==> config.mk <==
export PLATFORM = ihp-sg13g2
export DESIGN_NAME = pic_int_ctrl_flat
export DESIGN_NICKNAME = d
export VERILOG_FILES = /design/src/rtl/pic_int_ctrl_if.sv /design/src/rtl/pic_int_ctrl.sv /design/src/flat_wrapper.sv
export SDC_FILE = /design/constraint.sdc
export NUM_CORES = 1
export LEC_CHECK = 0
export BUFFER_PORTS_ARGS = -buffer_cell sg13g2_buf_4
export CAP_MARGIN = 30
export CORE_MARGIN = 20
export CORE_UTILIZATION = 45
export CTS_CLUSTER_DIAMETER = 80
export DETAILED_ROUTE_END_ITERATION = 10
export MAX_ROUTING_LAYER = Metal4
export PLACE_DENSITY = 0.71
export REMOVE_ABC_BUFFERS = 1
export SYNTH_ARGS = -nofsm -noshare
export SYNTH_HDL_FRONTEND = slang
export SYNTH_SLANG_ARGS = --single-unit
==> constraint.sdc <==
create_clock -name clk -period 2.56 [get_ports clk]
set_clock_uncertainty 0.2 [all_clocks]
set_input_delay 0.384 -clock clk [delete_from_list [all_inputs] [get_ports clk]]
set_output_delay 0.384 -clock clk [all_outputs]
set_load 0.02 [all_outputs]
==> src/rtl/pic_int_ctrl_if.sv <==
`default_nettype none
// ============================================================================
// Module   : pic_int_ctrl_if
// Brief    : Register bus, interrupt sources and CPU handshake for pic_int_ctrl.
// Revision : 1.0
// ============================================================================
interface pic_int_ctrl_if #(
   parameter int N_SRC = 4,
   parameter int PC_W  = 11
);
   logic [N_SRC-1:0] src_in;
   logic             reg_we;
   logic [2:0]       reg_addr;
   logic [7:0]       reg_wdata;
   logic [7:0]       reg_rdata;
   logic             irq_req;
   logic             irq_ack;
   logic             retfie;
   logic [PC_W-1:0]  vec_addr;
   logic [2:0]       vec_id;
   logic             wake;

   // CPU / peripheral side
   modport master (
      output src_in, reg_we, reg_addr, reg_wdata, irq_ack, retfie,
      input  reg_rdata, irq_req, vec_addr, vec_id, wake
   );

   // Interrupt controller side
   modport slave (
      input  src_in, reg_we, reg_addr, reg_wdata, irq_ack, retfie,
      output reg_rdata, irq_req, vec_addr, vec_id, wake
   );
endinterface
`default_nettype wire

==> src/rtl/pic_int_ctrl.sv <==
`default_nettype none
// ============================================================================
// Module   : pic_int_ctrl
// Brief    : Edge-detected, fixed-priority interrupt controller with
//            req/ack/retfie CPU handshake. Optional macro PIC_INT_SYNC_EN
//            adds a 2-flop input synchroniser per source.
// Revision : 1.0
// ============================================================================
module pic_int_ctrl #(
   parameter int              N_SRC    = 4,
   parameter logic [7:0]      EDGE_POL = 8'hFF,
   parameter int              PC_W     = 11,
   parameter logic [PC_W-1:0] VEC_BASE = PC_W'(11'h004)
) (
   input  wire logic   clk,
   input  wire logic   rst,
   pic_int_ctrl_if.slave bus
);

   typedef enum logic [1:0] {
      S_IDLE    = 2'd0,
      S_REQ     = 2'd1,
      S_SERVICE = 2'd2
   } state_t;

   state_t           r_state;
   state_t           w_state_nxt;
   logic             r_gie;
   logic             r_peie;
   logic [N_SRC-1:0] r_ie;
   logic [N_SRC-1:0] r_if;
   logic [N_SRC-1:0] r_ovf;
   logic [N_SRC-1:0] r_prev;
   logic [2:0]       r_vec_id;
   logic             r_irq_req;

   logic [N_SRC-1:0] w_src;
   logic [N_SRC-1:0] w_event;
   logic [N_SRC-1:0] w_act;
   logic [N_SRC-1:0] w_wdata;
   logic             w_pending;
   logic             w_ack_ok;
   logic [2:0]       w_prio;
   logic             w_wr_con;
   logic             w_wr_ie;
   logic             w_wr_if;
   logic             w_wr_ovf;
   logic [7:0]       w_rdata;

`ifdef PIC_INT_SYNC_EN
   // Arming waits for the synchroniser to fill so released reset never looks like an edge
   localparam int ARM_W = 3;
   logic [N_SRC-1:0] r_sync1;
   logic [N_SRC-1:0] r_sync2;

   always_ff @(posedge clk or negedge rst) begin
      if (!rst) begin
         r_sync1 <= '0;
         r_sync2 <= '0;
      end else begin
         r_sync1 <= bus.src_in;
         r_sync2 <= r_sync1;
      end
   end
   assign w_src = r_sync2;
`else
   localparam int ARM_W = 1;
   assign w_src = bus.src_in;
`endif

   logic [ARM_W-1:0] r_arm;

   // Edge = source now at its active level and was not last cycle
   assign w_event = r_arm[ARM_W-1]
                  ? (~(w_src ^ EDGE_POL[N_SRC-1:0]) & (r_prev ^ EDGE_POL[N_SRC-1:0]))
                  : '0;

   assign w_wdata   = bus.reg_wdata[N_SRC-1:0];
   assign w_wr_con  = bus.reg_we && (bus.reg_addr == 3'd0);
   assign w_wr_ie   = bus.reg_we && (bus.reg_addr == 3'd1);
   assign w_wr_if   = bus.reg_we && (bus.reg_addr == 3'd2);
   assign w_wr_ovf  = bus.reg_we && (bus.reg_addr == 3'd3);
   assign w_act     = r_ie & r_if;
   assign w_pending = r_gie & (|w_act);

   always_comb begin
      w_prio = 3'd0;
      for (int i = N_SRC - 1; i >= 0; i--) begin
         if (w_act[i]) w_prio = 3'(i);
      end
   end

   always_comb begin
      w_state_nxt = r_state;
      w_ack_ok    = 1'b0;
      case (r_state)
         S_IDLE: begin
            if (w_pending) w_state_nxt = S_REQ;
         end
         S_REQ: begin
            if (bus.irq_ack) begin
               w_state_nxt = S_SERVICE;
               w_ack_ok    = 1'b1;
            end else if (!w_pending) begin
               w_state_nxt = S_IDLE;
            end
         end
         S_SERVICE: begin
            if (bus.retfie) w_state_nxt = S_IDLE;
         end
         default: w_state_nxt = S_IDLE;
      endcase
   end

   always_ff @(posedge clk or negedge rst) begin
      if (!rst) begin
         r_state   <= S_IDLE;
         r_irq_req <= 1'b0;
         r_arm     <= '0;
         r_prev    <= '0;
         r_vec_id  <= 3'd0;
         r_gie     <= 1'b0;
         r_peie    <= 1'b0;
         r_ie      <= '0;
         r_if      <= '0;
         r_ovf     <= '0;
      end else begin
         r_state   <= w_state_nxt;
         r_irq_req <= (w_state_nxt == S_REQ);
         r_arm     <= ARM_W'({r_arm, 1'b1});
         r_prev    <= w_src;
         if (w_ack_ok) r_vec_id <= w_prio;
         // Ack clear outranks retfie, which outranks a software CON write
         if (w_ack_ok)        r_gie <= 1'b0;
         else if (bus.retfie) r_gie <= 1'b1;
         else if (w_wr_con)   r_gie <= bus.reg_wdata[7];
         if (w_wr_con) r_peie <= bus.reg_wdata[6];
         if (w_wr_ie)  r_ie   <= w_wdata;
         r_if  <= w_event | (w_wr_if ? w_wdata : r_if);
         r_ovf <= (w_event & r_if) | (w_wr_ovf ? (r_ovf & w_wdata) : r_ovf);
      end
   end

   always_comb begin
      w_rdata = 8'h00;
      case (bus.reg_addr)
         3'd0:    w_rdata = {r_gie, r_peie, 6'b0};
         3'd1:    w_rdata = 8'(r_ie);
         3'd2:    w_rdata = 8'(r_if);
         3'd3:    w_rdata = 8'(r_ovf);
         3'd4:    w_rdata = {5'b0, r_vec_id};
         default: w_rdata = 8'h00;
      endcase
   end

   assign bus.reg_rdata = w_rdata;
   assign bus.irq_req   = r_irq_req;
   assign bus.vec_addr  = VEC_BASE;
   assign bus.vec_id    = r_vec_id;
   assign bus.wake      = |w_act;

endmodule
`default_nettype wire

==> src/flat_wrapper.sv <==
// flat-port wrapper written by rule: the top's interface ports become plain ports
module pic_int_ctrl_flat 
#(
   parameter int              N_SRC    = 4,
   parameter logic [7:0]      EDGE_POL = 8'hFF,
   parameter int              PC_W     = 11,
   parameter logic [PC_W-1:0] VEC_BASE = PC_W'(11'h004)
)
  (clk, rst, bus_src_in, bus_reg_we, bus_reg_addr, bus_reg_wdata, bus_irq_ack, bus_retfie, bus_reg_rdata, bus_irq_req, bus_vec_addr, bus_vec_id, bus_wake);
  pic_int_ctrl_if #(.N_SRC(N_SRC), .PC_W(PC_W)) bus_i ();
  input  wire logic clk;
  input  wire logic rst;
  input wire logic [$bits(bus_i.src_in)-1:0] bus_src_in;
  input wire logic [$bits(bus_i.reg_we)-1:0] bus_reg_we;
  input wire logic [$bits(bus_i.reg_addr)-1:0] bus_reg_addr;
  input wire logic [$bits(bus_i.reg_wdata)-1:0] bus_reg_wdata;
  input wire logic [$bits(bus_i.irq_ack)-1:0] bus_irq_ack;
  input wire logic [$bits(bus_i.retfie)-1:0] bus_retfie;
  output wire logic [$bits(bus_i.reg_rdata)-1:0] bus_reg_rdata;
  output wire logic [$bits(bus_i.irq_req)-1:0] bus_irq_req;
  output wire logic [$bits(bus_i.vec_addr)-1:0] bus_vec_addr;
  output wire logic [$bits(bus_i.vec_id)-1:0] bus_vec_id;
  output wire logic [$bits(bus_i.wake)-1:0] bus_wake;
  assign bus_i.src_in = bus_src_in;
  assign bus_i.reg_we = bus_reg_we;
  assign bus_i.reg_addr = bus_reg_addr;
  assign bus_i.reg_wdata = bus_reg_wdata;
  assign bus_i.irq_ack = bus_irq_ack;
  assign bus_i.retfie = bus_retfie;
  assign bus_reg_rdata = bus_i.reg_rdata;
  assign bus_irq_req = bus_i.irq_req;
  assign bus_vec_addr = bus_i.vec_addr;
  assign bus_vec_id = bus_i.vec_id;
  assign bus_wake = bus_i.wake;
  pic_int_ctrl #(.N_SRC(N_SRC), .EDGE_POL(EDGE_POL), .PC_W(PC_W), .VEC_BASE(VEC_BASE)) u_core (.clk(clk), .rst(rst), .bus(bus_i));
endmodule
**Word level (Yosys, flattened, before mapping)**

Index checks and enable logic that the tools add are counted.
Widths: inputs -> output; s select.

- Logic and storage cells: 53
- Flip-flop bits (word level): 25
- Output and inout bits: 24
- Bits of input ports: 20

- Multiplexer cells: 18
- Reductions and logical operators: 8
- Equal/unequal tests: 7
- Bitwise gates (word level): 10

Operator list:

| kind | count |
|---|---|
| $pmux 8 s5 | 1 |
| $and 4x4->4 | 4 |
| $mux 4 | 3 |
| $not 4->4 | 3 |
| $mux 2 | 5 |
| $mux 3 | 3 |
| $or 4x4->4 | 2 |
| $eq 3x2->1 const B | 2 |
| $pmux 2 s3 | 1 |
| $mux 1 | 5 |
| $eq 2x1->1 const B | 2 |
| $logic_and 1x1->1 | 4 |
| $reduce_or 4->1 | 1 |
| $eq 3x1->1 const B | 1 |
| $eq 3x3->1 const B | 1 |
| $logic_not 3->1 | 1 |
| $reduce_bool 3->1 | 1 |
| $eq 2x2->1 const B | 1 |
| $logic_not 2->1 | 1 |
| $and 1x1->1 | 1 |

**Depth between registers and ports, before layout**

Gate-level depths: netlist of the first run.

- Word-level depth: 7
- Mapped depth: 5
- Mapped depth without buffers: 3

**Worst setup path after synthesis of the first run**

OpenSTA, ideal clock, no wires.

- Kind: input-to-output
- From: in bus_reg_addr[0]
- To: out bus_reg_rdata[0]
- Arrival: 0.880 ns
- Setup slack: 1.096 ns
- Cell stages on the path: 4
- Buffers on the path: 1
- Data required time: 1.976 ns
- Cells stage by stage: buf_4 > nor2b_1 > a22oi_1 > o21ai_1

- Cells in the longest elaborated chain, start to end: 2
- Elaborated cells between the ends (all ways): 6
- Classes of those cells: 4 x eq/ne; 1 x mux; 1 x reduce/logical

RTL lines:

| item | line | RTL |
|---|---|---|
| from (decl) | flat_wrapper.sv:15 | `input wire logic [$bits(bus_i.reg_addr)-1:0] bus_reg_addr;` |
| $eq 3x3->1 (tied with other cells) | pic_int_ctrl.sv:146 | `case (bus.reg_addr)` |
| $pmux 8 s5 (*) | pic_int_ctrl.sv:146 |  |
| to (decl) | flat_wrapper.sv:19 | `output wire logic [$bits(bus_i.reg_rdata)-1:0] bus_reg_rdata;` |

Every way passes the cells marked *; elsewhere a longest branch is shown, timed or not.

**Worst setup path after layout of the first run**

- From: in bus_reg_addr[0]
- To: out bus_reg_rdata[7]

The elaborated chain is that of the path after synthesis.

==> results.tsv, run 1 <==
stage	metric	value	unit
sta	max-slew violations	0	
route	drt drc	0	
route	Antenna Violating Nets Remaining	0	
logic_synthesis	post-synthesis xor/xnor area fraction	0	%
logic_synthesis	compound-cell area share of the yosys netlist	10.3	%
sta	Setup-failing EPs final	0	
sta	fin crit share	64.3	%
sta	max frequency	607	MHz
logic_synthesis	Cell variety after synth	26	
cells_and_area	Post-Layout Cell Count	172	
floorplanning	initial core utilization	49.8	%
cells_and_area	most frequent cells in the layout	buf_4 (32), dfrbpq_1 (23), o21ai_1 (13), tielo (13), inv_1 (12)	
route	Routed WL	4.36	mm
logic_synthesis	mux cell area share after synthesis	7.29	%
grt	initial antenna violation count	0	
critical_path	Crit. End Element	primary output	
cells_and_area	commonest non-fill, non-tap cell in the layout	buf_4	
floorplanning	Core Area	4500	sq um
job	maxcap violations	0	
floorplanning	die height	111	um
floorplanning	Die Wd	111	um
sta	fin crit period	1650	ps
critical_path	CP max stage cell	or2_1	
critical_path	Cell Chain, Critical Path	buf_4 > buf_1 > or2_1 > nor3_1 > buf_4	
place	I/O Buffers	27	
cts	Sink Count	23	
cells_and_area	# diodes	0	
place	Area after DPL	2610	sq um
route	Pre-antenna DRT Iters	4	
critical_path	CP Max Fanout	8	
cts	clk slew on worst S/H paths	50	ps
critical_path	CP most frequent cell	buf_4	
cells_and_area	layout cell share with drive strength beyond 1	19.2	%
place	DP Cell Count	166	
status	status	completed	
cts	root buffer cell	buf_4	
cells_and_area	Final #Nets	193	
place	Post-Place Setup Slack	922	ps
critical_path	Startpoint Class	input port	
cts	CTS Hold Bufs	0	
sta	Fin Setup TNS	0	ps
cts	post-cts resize count	0	
route	drt wl/cell	25.3	um
logic_synthesis	area share of the largest cell type after synthesis	50.3	%
cells_and_area	Final Cell Area	2690	sq um
route	post-DR vias/cell	5.84	
sta	final worst setup slack	914	ps
critical_path	Worst Path Arrival	1060	ps
logic_synthesis	largest family of logic cells by synthesized area	simple AND/OR/NAND/NOR gates	
grt	GRT Overall Usage	7.42	%
grt	vias in the first global route	1092	
route	Metal3 WL	2.05	mm
floorplanning	Top Ports	44	
route	vias	1004	
cts	clock buffer depth	2	
logic_synthesis	Avg Cell Area, Syn	16.2	sq um
cells_and_area	Core Util, Final	59.7	%
grt	largest net degree at the start of global routing	9	
pwr	Pleak	127	nW
logic_synthesis	Post-Syn Area	2240	sq um
critical_path	WS Path Type	in2out	
cts	setup bufs post-CTS	0	
pwr	power density over the cells	361	nW/um^2
place	DP Wirelength	3.55	mm
logic_synthesis	Cells after Synth	138	
logic_synthesis	yosys warns	1	
critical_path	Data required, critical path	1980	ps
logic_synthesis	area leader, netlist	dfrbpq_1	
route	WL Metal4	56	um
logic_synthesis	simple-gate area share of the yosys netlist	21.6	%
sta	max-fanout violation count	0	
sta	Slew Limit Headroom	90.1	%
grt	total gr overflow	0	
route	First DRT Iteration DRCs	50	
critical_path	CP peak stage delay	190	ps
sta	unrepaired setup endpoints after global routing	no	
cts	clock tree from TritonCTS	built	
logic_synthesis	main area contributors after synthesis	dfrbpq_1 (50%), mux2_1 (7.3%), o21ai_1 (5.3%)	
route	Metal2 WL	2.25	mm
grt	first-pass GRT wire length	7.18	mm
floorplanning	DIE AREA	12200	sq um
pwr	total power	0.970	mW
logic_synthesis	sequential fraction of the synthesis area	50.3	%
pwr	maximum VDD drop	2.41	mV
cts	Worst-Skew Late Latency	190	ps
cts	Num CTS Buffers	5	
logic_synthesis	Yosys reg bits	23	
sta	hold violation count in the final report	0	
sta	Hold WS	81.5	ps
place	GPL Wtd Cong	0.630	
floorplanning	Cell Rows	17	
cells_and_area	synthesis-to-finish area growth	19.9	%
cts	CTS H-Tree Depth	2	
floorplanning	n_taps	0	
worst_hold_path	worst hold path class	in2reg	
sta	Slew @ Worst Pin	248	ps
-- kinds of logic (layout without fill, tap and decap cells) --
logic type      Yosys count  after routing
compound gates           23             23
buf+inv                  29             50
other cells               2             15
mux                       9              9
flops                    23             23
simple gates             52             52
-- registers in the layout, summed over array words and instances (netlist names) --
| register | flops |
|---|---|
| u_core.r_ovf | 4 |
| u_core.r_peie | 1 |
| u_core.r_arm | 1 |
| u_core.r_ie | 4 |
| u_core.r_state | 1 |
| u_core.bus.vec_id | 2 |
| u_core.r_if | 4 |
| u_core.r_prev | 4 |
| u_core.r_gie | 1 |
| u_core.bus.irq_req | 1 |
-- final cells by class --
cell class	count	area, sq um
Clock buffer	5	72.6
Clock inverter	1	5.44
Fill cell	248	1820
Inverter	11	59.9
Multi-Input combinational cell	84	878
Sequential cell	23	1130
Tie cell	15	109
Timing Repair Buffer	33	435
-- synthesized netlist by cell type (all sizes together) --
cell	count
dfrbpq	23
buf	18
o21ai	13
inv	11
mux2	9
a22oi	7
nand2	7
nor3	7
or2	7
nand2b	5
nand3b	5
nor2	5
nor2b	5
nand3	4
nand4	4
a21o	1
a21oi	1
a221oi	1
and2	1
and3	1
nor4	1
tiehi	1
tielo	1
-- critical path: cells and delay by family --
kind          cells  cell delay (ps)
buf+inv           3              360
simple gates      2              320
-- where the power goes --
part	internal [mW]	switching (mW)
combinational	0.103	0.0996
sequential	0.576	0.0411
clock	0.0732	0.0768
total	0.752	0.217
-- final timing paths --
kind / from / endpoint / slack, ps / cells past startpoint
setup / recovery: bus_reg_addr[0] / bus_reg_rdata[7] / 910 / 5
hold / removal: bus_src_in[2] / u_core.r_prev[2] / 80 / 1
setup reg to reg: u_core.bus.irq_req / u_core.bus.vec_id[0] / 1540 / 3
hold reg to reg: u_core.bus.vec_id[0] / u_core.bus.vec_id[0] / 110 / 2
max in group asynchronous: rst / u_core.r_ie[0] / 1450 / 3
min in group asynchronous: rst / u_core.r_prev[2] / 170 / 1
-- layer usage --
metal	global-route usage, %	part of all wire [%]
Metal3	8.73	47
Metal4	0	1.3
Metal2	13.1	52
Metal5	-	0
No activity file was read; power rests on OpenSTA's default activity.
==> run 2: changes to the inputs <==
==> constraint.sdc (replaced) <==
create_clock -name clk -period 1.72 [get_ports clk]
set_clock_uncertainty 0.2 [all_clocks]
set_input_delay 0.258 -clock clk [delete_from_list [all_inputs] [get_ports clk]]
set_output_delay 0.258 -clock clk [all_outputs]
set_load 0.02 [all_outputs]
==> run 2 against run 1 <==
Global-route usage up 0.19 points; hold slack got worse by 55 ps; largest power group unchanged; highest routed layer unchanged; critical path depth is 1 higher; critical endpoint is now bus_reg_rdata[0]; largest cell class unchanged.
==> results.tsv, run 2 (synthesized netlist as in run 1, its figures left out) <==
stage	metric	value	unit	change
sta	Slew @ Worst Pin	229	ps	-18.8 ps
sta	max frequency	732	MHz	
grt	total gr overflow	0		unchanged
pwr	Comb power frac	21.3	%	+0.4 points
critical_path	CP Capture Point	bus_reg_rdata[0]		
worst_hold_path	worst hold path class	in2reg		
critical_path	CP peak stage delay	200	ps	about the same
floorplanning	n_taps	0		unchanged
cts	Num CTS Buffers	5		unchanged
critical_path	FF-to-FF path depth	3		unchanged
cts	clk slew on worst S/H paths	40	ps	about the same
sta	fin crit share	79.4	%	
cts	Worst-Skew Late Latency	190	ps	about the same
route	Routed WL	4.55	mm	+4.5%
cells_and_area	Final Cell Area	2750	sq um	+2.5%
cts	clock tree from TritonCTS	built		
critical_path	CP Max Fanout	8		unchanged
route	Pre-antenna DRT Iters	4		unchanged
pwr	Clk pwr share	15.4	%	about the same
floorplanning	Cell Rows	17		unchanged
critical_path	reg2reg end	u_core.bus.vec_id[0]		
floorplanning	DIE AREA	12200	sq um	unchanged
route	drt drc	0		unchanged
route	Metal3 WL	2.08	mm	+1.6%
floorplanning	die height	111	um	unchanged
route	vias	1023		+1.9%
route	post-DR vias/cell	5.81		-0.42%
pwr	Pleak	129	nW	+1.0%
sta	Slew Limit Headroom	90.9	%	+0.75 points
critical_path	Crit. End Element	primary output		
job	maxcap violations	0		unchanged
route	Antenna Violating Nets Remaining	0		unchanged
place	DP Wirelength	3.64	mm	+2.5%
critical_path	CP most frequent cell	buf_4		
cells_and_area	# diodes	0		unchanged
critical_path	Worst Path Arrival	910	ps	-150 ps
cells_and_area	Final #Nets	197		+2.1%
pwr	sequential fraction of design power	63.4	%	-0.2 points
floorplanning	Core Area	4500	sq um	unchanged
route	drt wl/cell	25.9	um	+2.1%
sta	Fin Setup TNS	0	ps	unchanged
floorplanning	Die Wd	111	um	unchanged
critical_path	R2R setup slack	700	ps	-840 ps
grt	initial antenna violation count	0		unchanged
sta	max-fanout violation count	0		unchanged
sta	Setup-failing EPs final	0		unchanged
cts	Sink Count	23		unchanged
cells_and_area	layout cell share with drive strength beyond 1	19.3	%	+0.13 points
critical_path	CP startpoint	bus_reg_addr[0]		
sta	unrepaired setup endpoints after global routing	no		
critical_path	worst r2r src	u_core.bus.irq_req		
sta	hold violation count in the final report	0		unchanged
cts	CTS H-Tree Depth	2		unchanged
sta	fin crit period	1370	ps	
status	status	completed		
pwr	Int Power	1.12	mW	+50%
floorplanning	initial core utilization	49.8	%	unchanged
grt	GRT Overall Usage	7.60	%	+0.19 points
pwr	maximum VDD drop	1.83	mV	-24%
pwr	Switching Fraction	22.5	%	+0.11 points
cells_and_area	Core Util, Final	61.2	%	+1.5 points
pwr	Net Switching	0.327	mW	+50%
pwr	power density over the cells	527	nW/um^2	+46%
route	Metal2 WL	2.40	mm	+6.3%
grt	first-pass GRT wire length	7.28	mm	+1.4%
critical_path	CP max stage cell	mux2_1		
critical_path	Cell Chain, Critical Path	buf_4 > buf_1 > mux2_1 > nand2_1 > o21ai_1 > buf_4		
critical_path	Data required, critical path	1260	ps	-720 ps
place	GPL Wtd Cong	0.631		about the same
cts	clock buffer depth	2		unchanged
critical_path	Startpoint Class	input port		
cells_and_area	commonest non-fill, non-tap cell in the layout	buf_4		
route	First DRT Iteration DRCs	81		+62%
floorplanning	Top Ports	44		unchanged
route	WL Metal4	75	um	+34%
grt	vias in the first global route	1121		+2.7%
cts	root buffer cell	buf_4		
cells_and_area	most frequent cells in the layout	buf_4 (32), dfrbpq_1 (23), o21ai_1 (13), tielo (13), inv_1 (12)		
grt	largest net degree at the start of global routing	9		unchanged
sta	Hold WS	26.9	ps	-54.6 ps
cells_and_area	synthesis-to-finish area growth	22.9	%	
cells_and_area	Filler cells	231		-6.9%
place	Area after DPL	2610	sq um	about the same
critical_path	WS Path Type	in2out		
sta	max-slew violations	0		unchanged
place	I/O Buffers	27		unchanged
run 2: final cells by class:
cell class | instances | area [sq um] | share of cell area (%)
flip-flops and latches | 23 | 1130 | 40.9
clock buffers | 5 | 72.6 | 2.64
tie cells | 15 | 109 | 3.95
repair buffers | 37 | 503 | 18.2
inverters | 11 | 59.9 | 2.17
multi-input cells | 84 | 878 | 31.9
clock inverters | 1 | 5.44 | 0.198
run 2: worst min-delay path by stage:
stage / endpoint / startpoint / slack [ps] / cells past startpoint
6_report: u_core.bus.irq_req / bus_irq_ack / 30 / 2
5_1_grt: u_core.bus.irq_req / bus_irq_ack / 30 / 2
4_1_cts: u_core.bus.irq_req / bus_irq_ack / 30 / 2
2_1_floorplan: u_core.bus.irq_req / u_core.r_gie / 70 / 2
3_5_place_dp: u_core.bus.irq_req / u_core.r_gie / 90 / 2
3_3_place_gp: u_core.bus.irq_req / u_core.r_gie / 80 / 2
run 2: per-layer routing:
metal / up-vias / global-route usage, % / share of wire, %
Metal1: 542 / - / -
Metal2: 465 / 13.3 / 53
Metal3: 16 / 9.00 / 46
Metal4: 0 / 0 / 1.6
Metal5: - / - / 0
run 2: power groups by stage:
stage                     clock network [mW]  logic [mW]  registers, mW
after floorplan                            0       0.154          0.926
after global placement                     0       0.299          0.923
after detailed placement                   0       0.303          0.929
after CTS                              0.228       0.311          0.921
after global routing                   0.251       0.343          0.932
final                                  0.223       0.309          0.920
run 2: worst max-delay path: cells and delay by family:
family | cells | cell delay [ps]
AOI/OAI and AO/OA | 1 | 60
buffers and inverters | 3 | 350
and+or+nand+nor | 1 | 50
muxes | 1 | 200
run 2: metrics by stage:
stage	power, mW	setup slack [ps]	std cells
after floorplan	1.08	619	133
after global placement	1.22	378	166
after detailed placement	1.23	360	166
after CTS	1.46	356	176
after global routing	1.53	297	176
final	1.45	354	176
run 2: timing repair:
item / CTS / global route
hold buffers: 4 / 0
endpoints found under the setup margin: 0 / 0
gates resized for setup: 0 / 0
hold endpoints to repair: 4 / 0
setup buffers: 0 / 0
==> run 3: changes to the inputs <==
==> constraint.sdc (replaced) <==
create_clock -name clk -period 1.3 [get_ports clk]
set_clock_uncertainty 0.2 [all_clocks]
set_input_delay 0.195 -clock clk [delete_from_list [all_inputs] [get_ports clk]]
set_output_delay 0.195 -clock clk [all_outputs]
set_load 0.02 [all_outputs]
==> run 3 against run 2 <==
Combinational power grew 37%; die area unchanged; first-iteration DRC count fell by 42%; register-to-register slack worse by 410 ps; clock power up 30%; sequential power grew 33%; flip-flop and latch count unchanged; cell count grew 4.5%; final area is 4.7% higher; core utilization is 2.9 points higher; largest cell class unchanged; highest routed layer unchanged.
==> results.tsv, run 3 (synthesized netlist as in run 1, its figures left out) <==
stage	metric	value	unit	change
cts	CTS H-Tree Depth	2		unchanged
place	I/O Buffers	27		unchanged
sta	Slew @ Worst Pin	221	ps	-8.41 ps
status	status	completed		
pwr	Switching Fraction	22.2	%	-0.30 points
cts	clock buffer depth	2		unchanged
pwr	maximum VDD drop	3.49	mV	+91%
sta	hold violation count in the final report	0		unchanged
grt	largest net degree at the start of global routing	9		unchanged
cells_and_area	commonest non-fill, non-tap cell in the layout	buf_4		
sta	Setup-failing EPs final	0		unchanged
sta	max-fanout violation count	0		unchanged
job	maxcap violations	0		unchanged
cells_and_area	Filler cells	229		-0.87%
floorplanning	DIE AREA	12200	sq um	unchanged
cts	clock tree from TritonCTS	built		
critical_path	CP delay by family, top	buffers and inverters		
cts	Sink Count	23		unchanged
critical_path	Data required, critical path	1160	ps	-100 ps
place	DP Wirelength	3.55	mm	-2.5%
cts	setup bufs post-CTS	0		unchanged
place	Post-Place Setup Slack	121	ps	-239 ps
cts	clk slew on worst S/H paths	40	ps	about the same
route	Routed WL	4.42	mm	-2.9%
worst_hold_path	worst hold path class	in2reg		
cells_and_area	synthesis-to-finish area growth	28.7	%	
route	WL Metal4	34	um	-55%
cells_and_area	most frequent cells in the layout	buf_4 (33), dfrbpq_1 (23), o21ai_1 (13), tielo (13), inv_1 (12)		
floorplanning	die height	111	um	unchanged
route	Metal3 WL	2.09	mm	+0.38%
grt	total gr overflow	0		unchanged
route	Antenna Violating Nets Remaining	0		unchanged
worst_hold_path	Min-Delay Path Depth	3		+1
critical_path	worst r2r src	u_core.bus.irq_req		
floorplanning	Top Ports	44		unchanged
pwr	Clk pwr share	15.1	%	-0.3 points
sta	unrepaired setup endpoints after global routing	no		
route	First DRT Iteration DRCs	47		-42%
route	vias	1014		-0.88%
grt	GRT Overall Usage	7.70	%	+0.094 points
place	GPL Wtd Cong	0.630		-0.14%
route	Metal2 WL	2.30	mm	-4.2%
grt	vias in the first global route	1110		-0.98%
pwr	Net Switching	0.429	mW	+31%
sta	max-slew violations	0		unchanged
critical_path	Worst Path Arrival	1080	ps	+170 ps
cts	Num CTS Buffers	5		unchanged
critical_path	CP Buf/Inv Count	2		-1
critical_path	CP max stage cell	dlygate4sd3_1		
pwr	sequential fraction of design power	63.0	%	-0.4 points
critical_path	Cell Chain, Critical Path	dlygate4sd3_1 > buf_4 > nand3b_1 > a21o_1 > o21ai_1		
sta	max frequency	817	MHz	
grt	first-pass GRT wire length	7.26	mm	-0.30%
critical_path	CP peak stage delay	350	ps	+150 ps
pwr	Comb power frac	21.9	%	+0.6 points
sta	fin crit period	1220	ps	
sta	final worst setup slack	75.6	ps	-278 ps
floorplanning	Die Wd	111	um	unchanged
route	Pre-antenna DRT Iters	4		unchanged
floorplanning	Core Area	4500	sq um	unchanged
critical_path	CP startpoint	bus_irq_ack		
pwr	Int Power	1.50	mW	+33%
cells_and_area	Final #Nets	205		+4.1%
route	post-DR vias/cell	5.51		-5.2%
pwr	Pleak	122	nW	-5.6%
route	drt drc	0		unchanged
critical_path	WS Path Type	in2reg		
floorplanning	Cell Rows	17		unchanged
cts	root buffer cell	buf_4		
grt	initial antenna violation count	0		unchanged
cells_and_area	layout cell share with drive strength beyond 1	19.0	%	-0.30 points
worst_hold_path	HP Start	bus_retfie		
floorplanning	initial core utilization	49.8	%	unchanged
route	drt wl/cell	24.0	um	-7.1%
cells_and_area	# diodes	0		unchanged
sta	Slew Limit Headroom	91.2	%	+0.34 points
sta	Fin Setup TNS	0	ps	unchanged
sta	fin crit share	94.2	%	
floorplanning	n_taps	0		unchanged
critical_path	critical path depth	5		-1
critical_path	Crit. End Element	flip-flop		
cts	Worst-Skew Late Latency	190	ps	about the same
critical_path	FF-to-FF path depth	3		unchanged
critical_path	CP Max Fanout	6		-2
critical_path	Startpoint Class	input port		
pwr	power density over the cells	669	nW/um^2	+27%
sta	Hold WS	25.8	ps	-1.08 ps
run 3: area by class of cell:
| type | count | area [sq um] | area share (%) |
|---|---|---|---|
| tie | 15 | 109 | 3.78 |
| clock buffer | 5 | 72.6 | 2.52 |
| inverter | 11 | 59.9 | 2.08 |
| clock inverter | 1 | 5.44 | 0.189 |
| sequential | 23 | 1130 | 39.1 |
| timing repair buffer | 45 | 631 | 21.9 |
| multi-input combinational | 84 | 878 | 30.5 |
run 3: final timing paths:
kind	endpoint	slack, ps
max	u_core.bus.vec_id[0]	80
min	u_core.r_state[1]	30
max reg2reg	u_core.bus.vec_id[0]	290
min reg2reg	u_core.r_ovf[1]	100
max in group asynchronous	u_core.r_ie[2]	260
min in group asynchronous	u_core.r_prev[3]	380
run 3: repair_timing:
action,in CTS,in global routing
setup endpoints to repair,0,0
endpoints found under the hold margin,9,6
hold buffers,9,2
gates resized for setup,0,0
run 3: worst reg2reg max path, stage by stage (launching register included):
cell	delay, ps
dfrbpq_1	220
nand3b_1	230
a21o_1	170
o21ai_1	80
run 3: per-stage QoR:
| stage | std cells | utilization, % | cell area, sq um | power, mW |
|---|---|---|---|---|
| finish | 184 | 64.0 | 2880 | 1.93 |
| CTS | 182 | 63.3 | 2850 | 1.94 |
| global route | 184 | 64.0 | 2880 | 2.03 |
| floorplan | 133 | - | 2170 | 1.43 |
| detailed placement | 167 | 58.3 | 2630 | 1.63 |
| global placement | 167 | 58.3 | 2630 | 1.62 |
run 3: power groups by stage:
stage	logic (mW)	registers [mW]	clock network (mW)
after floorplan	0.204	1.23	0
after global placement	0.399	1.22	0
after detailed placement	0.406	1.23	0
after CTS	0.424	1.22	0.298
after global routing	0.473	1.23	0.333
final	0.424	1.22	0.291
run 3: routing by layer:
metal,share of wire (%),GRT usage [%],vias up
Metal1,-,-,552
Metal2,52,13.8,458
Metal3,47,8.91,4
Metal4,0.77,0,0
Metal5,0,-,-
